## src/rtl/wb_result_sel.sv

```systemverilog
// ============================================================================
// Module   : wb_result_sel
// Brief    : Registered writeback result selector with HI/LO ownership and
//            MFHI/MFLO stall on outstanding MULTU/DIVU operations.
// Revision : 1.0 - initial release
// ============================================================================
`default_nettype none

module wb_result_sel #(
    parameter int WIDTH           = 32,
    parameter int PEND_W          = 2,
    parameter bit ZERO_ON_ILLEGAL = 1'b1
) (
    input  logic              clk,
    input  logic              reset,
    input  logic              in_valid,
    output logic              in_ready,
    input  logic [5:0]        signal,
    input  logic [WIDTH-1:0]  alu_out,
    input  logic [WIDTH-1:0]  shifter_out,
    input  logic              mdu_start,
    input  logic              hilo_wr,
    input  logic [WIDTH-1:0]  hi_in,
    input  logic [WIDTH-1:0]  lo_in,
    output logic              out_valid,
    input  logic              out_ready,
    output logic [WIDTH-1:0]  data_out,
    output logic              out_err,
    output logic [PEND_W-1:0] pending
);

    localparam logic [5:0] c_ADD   = 6'b100000;
    localparam logic [5:0] c_SUB   = 6'b100010;
    localparam logic [5:0] c_AND   = 6'b100100;
    localparam logic [5:0] c_OR    = 6'b100101;
    localparam logic [5:0] c_SLT   = 6'b101010;
    localparam logic [5:0] c_SLL   = 6'b000000;
    localparam logic [5:0] c_SRL   = 6'b000010;
    localparam logic [5:0] c_MFHI  = 6'b010000;
    localparam logic [5:0] c_MFLO  = 6'b010010;
    localparam logic [5:0] c_MULTU = 6'b011001;
    localparam logic [5:0] c_DIVU  = 6'b011011;

    typedef enum logic [0:0] {
        RUN       = 1'b0,
        WAIT_HILO = 1'b1
    } state_t;

    state_t             r_state;
    state_t             w_state_nxt;
    logic               r_wait_hi;
    logic               w_wait_hi_nxt;
    logic               r_valid;
    logic               w_valid_nxt;
    logic               r_err;
    logic               w_err_nxt;
    logic [WIDTH-1:0]   r_data;
    logic [WIDTH-1:0]   w_data_nxt;
    logic [WIDTH-1:0]   r_hi;
    logic [WIDTH-1:0]   r_lo;
    logic [PEND_W-1:0]  r_pend;
    logic [PEND_W-1:0]  w_pend_nxt;

    logic               w_is_alu;
    logic               w_is_shift;
    logic               w_is_mf;
    logic               w_mf_hi;
    logic               w_is_md;
    logic               w_out_free;
    logic               w_pend_zero;
    logic               w_pend_max;
    logic               w_hilo_ok;
    logic               w_accept;
    logic               w_inc;
    logic               w_dec;
    logic [WIDTH-1:0]   w_hi_fwd;
    logic [WIDTH-1:0]   w_lo_fwd;
    logic               w_unused;

    // mdu_start is kept on the port list for compatibility only.
    assign w_unused = mdu_start;

    assign w_is_alu   = (signal == c_ADD) || (signal == c_SUB) || (signal == c_AND) ||
                        (signal == c_OR)  || (signal == c_SLT);
    assign w_is_shift = (signal == c_SLL) || (signal == c_SRL);
    assign w_is_mf    = (signal == c_MFHI) || (signal == c_MFLO);
    assign w_mf_hi    = (signal == c_MFHI);
    assign w_is_md    = (signal == c_MULTU) || (signal == c_DIVU);

    assign w_out_free  = !r_valid || out_ready;
    assign w_pend_zero = (r_pend == '0);
    assign w_pend_max  = &r_pend;
    // HI/LO is current now, either already settled or landing this very cycle.
    assign w_hilo_ok   = w_pend_zero || ((r_pend == PEND_W'(1)) && hilo_wr);
    assign w_hi_fwd    = hilo_wr ? hi_in : r_hi;
    assign w_lo_fwd    = hilo_wr ? lo_in : r_lo;

    assign in_ready = (r_state == RUN) && (w_is_md ? !w_pend_max : w_out_free);
    assign w_accept = in_valid && in_ready;

    assign w_inc      = w_accept && w_is_md;
    assign w_dec      = hilo_wr && !w_pend_zero;
    assign w_pend_nxt = r_pend + PEND_W'(w_inc) - PEND_W'(w_dec);

    always_comb begin
        w_state_nxt   = r_state;
        w_wait_hi_nxt = r_wait_hi;
        w_valid_nxt   = r_valid && !out_ready;
        w_data_nxt    = r_data;
        w_err_nxt     = r_err;
        case (r_state)
            RUN: begin
                if (w_accept) begin
                    if (w_is_alu) begin
                        w_valid_nxt = 1'b1;
                        w_data_nxt  = alu_out;
                        w_err_nxt   = 1'b0;
                    end else if (w_is_shift) begin
                        w_valid_nxt = 1'b1;
                        w_data_nxt  = shifter_out;
                        w_err_nxt   = 1'b0;
                    end else if (w_is_mf) begin
                        if (w_hilo_ok) begin
                            w_valid_nxt = 1'b1;
                            w_data_nxt  = w_mf_hi ? w_hi_fwd : w_lo_fwd;
                            w_err_nxt   = 1'b0;
                        end else begin
                            w_state_nxt   = WAIT_HILO;
                            w_wait_hi_nxt = w_mf_hi;
                        end
                    end else if (!w_is_md && ZERO_ON_ILLEGAL) begin
                        w_valid_nxt = 1'b1;
                        w_data_nxt  = '0;
                        w_err_nxt   = 1'b1;
                    end
                end
            end
            WAIT_HILO: begin
                if (w_out_free && w_hilo_ok) begin
                    w_valid_nxt = 1'b1;
                    w_data_nxt  = r_wait_hi ? w_hi_fwd : w_lo_fwd;
                    w_err_nxt   = 1'b0;
                    w_state_nxt = RUN;
                end
            end
            default: w_state_nxt = RUN;
        endcase
    end

    always_ff @(posedge clk) begin
        if (reset) begin
            r_state   <= RUN;
            r_wait_hi <= 1'b0;
            r_valid   <= 1'b0;
            r_data    <= '0;
            r_err     <= 1'b0;
            r_hi      <= '0;
            r_lo      <= '0;
            r_pend    <= '0;
        end else begin
            r_state   <= w_state_nxt;
            r_wait_hi <= w_wait_hi_nxt;
            r_valid   <= w_valid_nxt;
            r_data    <= w_data_nxt;
            r_err     <= w_err_nxt;
            r_pend    <= w_pend_nxt;
            if (hilo_wr) begin
                r_hi <= hi_in;
                r_lo <= lo_in;
            end
        end
    end

    assign out_valid = r_valid;
    assign data_out  = r_data;
    assign out_err   = r_err;
    assign pending   = r_pend;

endmodule

`default_nettype wire
```

## config.mk

```make
export PLATFORM = asap7
export DESIGN_NAME = wb_result_sel
export DESIGN_NICKNAME = d
export VERILOG_FILES = /design/src/rtl/wb_result_sel.sv
export SDC_FILE = /design/constraint.sdc
export NUM_CORES = 1
export LEC_CHECK = 0
export ABC_CLOCK_PERIOD_IN_PS = 590
export BUFFER_PORTS_ARGS = -buffer_cell BUFx2_ASAP7_75t_R
export CAP_MARGIN = 20
export CORE_UTILIZATION = 31
export CORNER = TC
export CTS_CLUSTER_SIZE = 24
export DETAILED_ROUTE_END_ITERATION = 6
export PLACE_DENSITY = 0.58
export SLEW_MARGIN = 20
export SYNTH_ARGS = -nofsm -noshare
export SYNTH_HDL_FRONTEND = slang
export SYNTH_SLANG_ARGS = --single-unit
```

## constraint.sdc

```tcl
# times in ps, capacitances in fF
create_clock -name clk -period 590 [get_ports clk]
set_input_delay 29.5 -clock clk [delete_from_list [all_inputs] [get_ports clk]]
set_output_delay 29.5 -clock clk [all_outputs]
set_load 10 [all_outputs]
```

==> results of run 1 <==
power breakdown:
group          switching (µW)  internal [µW]
Combinational            54.7           50.6
Clock                    83.0           36.5
Sequential               3.05            213
cells by family after synthesis:
| family | after synthesis |
|---|---|
| xor+xnor | 1 |
| simple gates | 281 |
| flops | 102 |
| compound gates | 234 |
| buf+inv | 107 |
state kept, by name (all words and copies together) (netlist names):
signal / cells
data_out: 32
r_hi: 32
r_lo: 32
pending: 2
out_err: 1
out_valid: 1
r_state: 1
r_wait_hi: 1
cell usage after synthesis (all sizes together), types with 3 or more instances:
cell type | instances | share of area
OR4 | 3 | 0.0035
OA211 | 6 | 0.0079
AOI211 | 11 | 0.022
AND2 | 58 | 0.058
INV | 48 | 0.024
OR2 | 53 | 0.052
OA21 | 36 | 0.042
NOR2 | 68 | 0.068
NAND3 | 21 | 0.038
DFFHQN | 102 | 0.34
AO21 | 102 | 0.10
BUF | 59 | 0.053
NAND2 | 71 | 0.070
AO32 | 32 | 0.042
AO221 | 32 | 0.053
AOI21 | 15 | 0.020
area by class of cell:
cell class | instances | area share
Clock buffer | 9 | 0.008385
Clock inverter | 7 | 0.01105
Inverter | 48 | 0.01917
Multi-Input combinational cell | 516 | 0.4741
Sequential cell | 102 | 0.2717
Tap cell | 124 | 0.03301
Timing Repair Buffer | 271 | 0.1826
worst paths after layout:
check / to / depth (start not counted) / start
setup reg to reg: data_out[17] / 4 / r_wait_hi
hold / removal: data_out[12] / 3 / alu_out[12]
hold reg to reg: data_out[0] / 2 / data_out[0]
setup / recovery: data_out[17] / 4 / r_wait_hi
metal layers:
layer | track usage | vias to the layer above | part of all wire
M7 | 0 | - | 0
M6 | 0 | 0 | 0
M5 | 0.02339 | 2 | 0.042
M4 | 0.02900 | 103 | 0.080
M3 | 0.1503 | 378 | 0.45
M2 | 0.1800 | 3791 | 0.43
M1 | - | 2933 | -
stage by stage:
step	total power (µW)	hold slack, ps	utilization	std cells
floorplan	297.3	49.37	-	725
global placement	321.1	63.21	0.3586	975
detailed placement	321.3	63.48	0.3586	975
CTS	443.3	0.08351	0.3845	1062
global route	456.1	0.3131	0.3884	1077
finish	440.9	4.742	0.3884	1077
worst max-delay path: stages (launching register included):
cell and delay, ps:
DFFHQNx2 122, BUFx3 74, OR2x2 43, AO21x1 18
AO32x1 23
==> reports/qor.csv, run 1 <==
stage,metric,value,unit
status,status,"finished, final reports clean",
timing,Final Hold Fails,0,
cts,Max Buffers Root-to-Sink,2,
logic_synthesis,xor-xnor portion of the synthesized cell area,0.001814,
run,# Max-Cap Violations,0,
route,Antenna Nets Post-Route,0,
critical_path,CP Data Arrival Time,375,ps
cts,setup bufs post-CTS,0,
logic_synthesis,Post-Syn Nets,865,
route,DRT Pass-1 Iters,4,
route,DRC,0,
timing,RSZ-0062 raised after global routing,no,
layout,"commonest non-fill, non-tap cell in the layout",BUFx2,
logic_synthesis,main combinational cell family by area after synthesis,simple AND/OR/NAND/NOR gates,
route,M4 wire length,183,µm
timing,achievable frequency,3.141,GHz
logic_synthesis,async set-reset flop share out of synthesis,0,
floorplan,die footprint,356.8,µm²
cts,H-tree levels,3,
route,drt total wl,2281,µm
layout,Fill cells,1464,
global_route,GR Overflow Total,0,
layout,share of cells above drive strength 1,0.4659,
placement,Routability Congestion,0.5285,
timing,PnR worst setup slack,271.6,ps
logic_synthesis,post-synthesis adder-cell area fraction,0,
floorplan,Die H,18.89,µm
timing,fin crit share,0.5396,
logic_synthesis,Syn Inst Count,725,
pwr,Peak VDD IR,0.9423,mV
critical_path,CP endpoint kind,register,
cts,Num CTS Buffers,9,
critical_path,WP data required,646,ps
floorplan,core box area,282.0,µm²
timing,TNS Setup,0,ps
critical_path,CP startpoint kind,register,
logic_synthesis,Mapped Area,88.43,µm²
cts,CTS Sinks,102,
cts,CTS root buf,BUFx4,
cts,"Reg clk slew, reported paths",33,ps
cts,Worst-Skew Late Latency,70,ps
route,wire length per cell,2.118,µm
global_route,GRT Overall Usage,0.07825,
floorplan,Ports,177,
layout,"commonest non-fill, non-tap cells in the layout","BUFx2, AO21x1, DFFHQNx1, NAND2x1, NOR2x1",
placement,placed cell areas,101.1,µm²
logic_synthesis,"Top FF cell, synth",DFFHQNx1,
critical_path,critical path class,reg -> reg,
global_route,first-pass GRT wire length,3555,µm
route,M2 Wirelength,973,µm
logic_synthesis,syn_area_per_cell,0.1220,µm²
floorplan,Rows,62,
logic_synthesis,post-synthesis simple-gate area fraction,0.2984,
timing,Tightest Pin Transition,186.3,ps
timing,max_slew headroom,0.4179,
route,DR iter-0 viols,113,
global_route,vias in the first global route,7054,
floorplan,DIE WIDTH,18.89,µm
critical_path,r2r setup slk,272,ps
logic_synthesis,post-synthesis sequential area ratio,0.3364,
route,Via-to-Cell Ratio,6.692,
pwr,leakage power,0.09611,µW
logic_synthesis,number of synthesized register bits,102,
placement,Buffers on Ports,175,
layout,Storage cell area,29.76,µm²
logic_synthesis,complex-gate fraction of the synthesized area,0.2871,
placement,post-DP HPWL,1513,µm
global_route,pin count of the biggest net entering global routing,67,
pwr,PwrDens,4025,nW/µm²
floorplan,Initial Util,0.3135,
layout,Nets,1088,
layout,area of the multi-input gates,51.93,µm²
timing,fin. max-slew vios,0,
cts,Post-CTS Resized,0,
placement,pre-CTS WS,238.8,ps
route,M3 wire len,1028,µm
layout,Antenna diodes,0,
route,Vias,7207,
cts,CTS tree,done,
logic_synthesis,Ys Warns,1,
logic_synthesis,Yosys cell types,27,
cts,cts-stage hold buffer count,71,
layout,Layout area overhead,23.87,%
critical_path,crit-path max FO,36,
worst_hold_path,worst min-delay path category,in -> reg,
timing,Clock Skew,4.971,ps
layout,final instance area,109.5,µm²
timing,Tmin final,318.4,ps
timing,Final Setup Violations,0,
(Power assumes the default switching activity.)
==> inputs of run 2 (changes only) <==
Settings changed: ABC_CLOCK_PERIOD_IN_PS 590 to 270, PLACE_DENSITY 0.58 to 0.6.
Clock period 590 ps to 270 ps, I/O delays scaled along.
==> reports/qor.csv, run 2 (synthesis results as in run 1) <==
stage,metric,value,unit
floorplan,Rows,62,
cts,CTS tree,done,
global_route,vias in the first global route,7302,
worst_hold_path,worst min-delay path category,in -> reg,
layout,share of cells above drive strength 1,0.5239,
route,wire length per cell,1.971,µm
critical_path,r2r setup slk,9,ps
floorplan,Ports,177,
critical_path,FF-to-FF End,data_out[30],
route,DRT Pass-1 Iters,5,
timing,Final Hold Fails,0,
route,DR iter-0 viols,193,
worst_hold_path,hold path cells,5,
cts,Num CTS Buffers,9,
timing,fin. max-slew vios,0,
cts,Max Buffers Root-to-Sink,2,
floorplan,Initial Util,0.3135,
timing,Final Setup Violations,0,
timing,max_slew headroom,0.5221,
cts,CTS root buf,BUFx4,
global_route,first-pass GRT wire length,3571,µm
layout,Nets,1200,
timing,achievable frequency,3.835,GHz
floorplan,die footprint,356.8,µm²
route,Vias,7758,
layout,Layout area overhead,35.51,%
layout,"commonest non-fill, non-tap cells in the layout","BUFx2, AO21x1, DFFHQNx1, NAND2x1, NOR2x1",
route,M4 wire length,205,µm
cts,CTS Sinks,102,
critical_path,CP Data Arrival Time,329,ps
global_route,GRT Overall Usage,0.07771,
placement,pre-CTS WS,-1.815,ps
critical_path,CP endpoint kind,register,
critical_path,critical path class,reg -> reg,
run,# Max-Cap Violations,0,
route,Antenna Nets Post-Route,0,
pwr,PwrDens,8841,nW/µm²
critical_path,RR Startpoint,pending[0],
pwr,Peak VDD IR,3.036,mV
layout,Antenna diodes,0,
placement,Cells after DPL,995,
timing,Tmin final,260.8,ps
status,status,"finished, final reports clean",
placement,Routability Congestion,0.5283,
route,M2 Wirelength,960,µm
route,DRC,0,
critical_path,CP startpoint kind,register,
route,M3 wire len,1087,µm
critical_path,R2R depth,6,
layout,"commonest non-fill, non-tap cell in the layout",BUFx2,
placement,Buffers on Ports,175,
cts,"Reg clk slew, reported paths",33,ps
placement,post-DP HPWL,1597,µm
critical_path,crit-path max FO,15,
cts,H-tree levels,3,
critical_path,WP data required,338,ps
floorplan,DIE WIDTH,18.89,µm
timing,Clock Skew,4.916,ps
global_route,GR Overflow Total,0,
worst_hold_path,Worst Hold Endpoint,r_lo[2],
timing,PnR worst setup slack,9.211,ps
floorplan,core box area,282.0,µm²
timing,Tightest Pin Transition,152.9,ps
layout,final non-filler cell total,1189,
floorplan,Die H,18.89,µm
global_route,pin count of the biggest net entering global routing,67,
timing,TNS Setup,0,ps
worst_hold_path,hold path start,lo_in[2],
layout,Final Util,0.4249,
layout,Fill cells,1439,
route,drt total wl,2343,µm
cts,Worst-Skew Late Latency,69,ps
timing,fin crit share,0.9659,
pwr,leakage power,0.1097,µW
route,Via-to-Cell Ratio,6.525,
==> run 2: changes by cell type in the layout (fill, tap and decap cells not counted), sizes merged <==
cell,delta
AND2,+1
INV,-3
BUF,+114
==> run 2: worst max-delay path by stage <==
stage,slack [ps],to,startpoint
finish,9,data_out[30],pending[0]
global route,-1,data_out[17],pending[0]
CTS,2,in_ready,pending[1]
detailed placement,-2,data_out[16],pending[0]
global placement,2,data_out[17],pending[0]
floorplan,17,data_out[30],pending[0]
==> run 2: critical path, cell delays in order, from the launching register on <==
cell and delay (ps):
DFFHQNx1 69, OA21x2 34, OR3x1 35, AOI21x1 33
NOR2x2 21, BUFx6f 26, AO32x2 39
==> run 2: layout make-up <==
type	count	area, µm²	area share
Clock inverter	4	0.8894	0.007422
Tap cell	124	3.616	0.03017
Timing Repair Buffer	382	29.42	0.2455
Inverter	48	2.129	0.01776
Multi-Input combinational cell	517	52.11	0.4348
Clock buffer	12	1.910	0.01594
Sequential cell	102	29.76	0.2483
==> run 2: timing repair <==
item / 4_1_cts / 5_1_grt
hold buffers: 149 / 22
pin swaps: 0 / 7
setup endpoints to repair: 26 / 33
setup buffers: 3 / 4
endpoints found under the hold margin: 98 / 22
cloned: 0 / 1
gates resized for setup: 8 / 7
==> run 2: power by group <==
part | internal [µW] | switching [µW] | leakage (µW)
logic | 134 | 128 | 0.0836
registers | 465 | 6.47 | 0.0228
clock network | 152 | 173 | 0.00324
==> run 2: stage by stage <==
step | hold WS [ps] | area [µm²] | total power [µW]
floorplan | 33.37 | 88.43 | 649.6
global placement | 36.59 | 103.5 | 709.4
detailed placement | 36.30 | 103.5 | 709.5
CTS | 0.1090 | 117.6 | 1060
global route | 0.1261 | 119.8 | 1092
finish | 2.507 | 119.8 | 1059
==> run 2: metal layers <==
metal,track usage,part of all wire
M2,0.1790,0.41
M3,0.1527,0.46
M4,0.02585,0.087
M5,0.02135,0.038
M6,0,0
M7,0,0
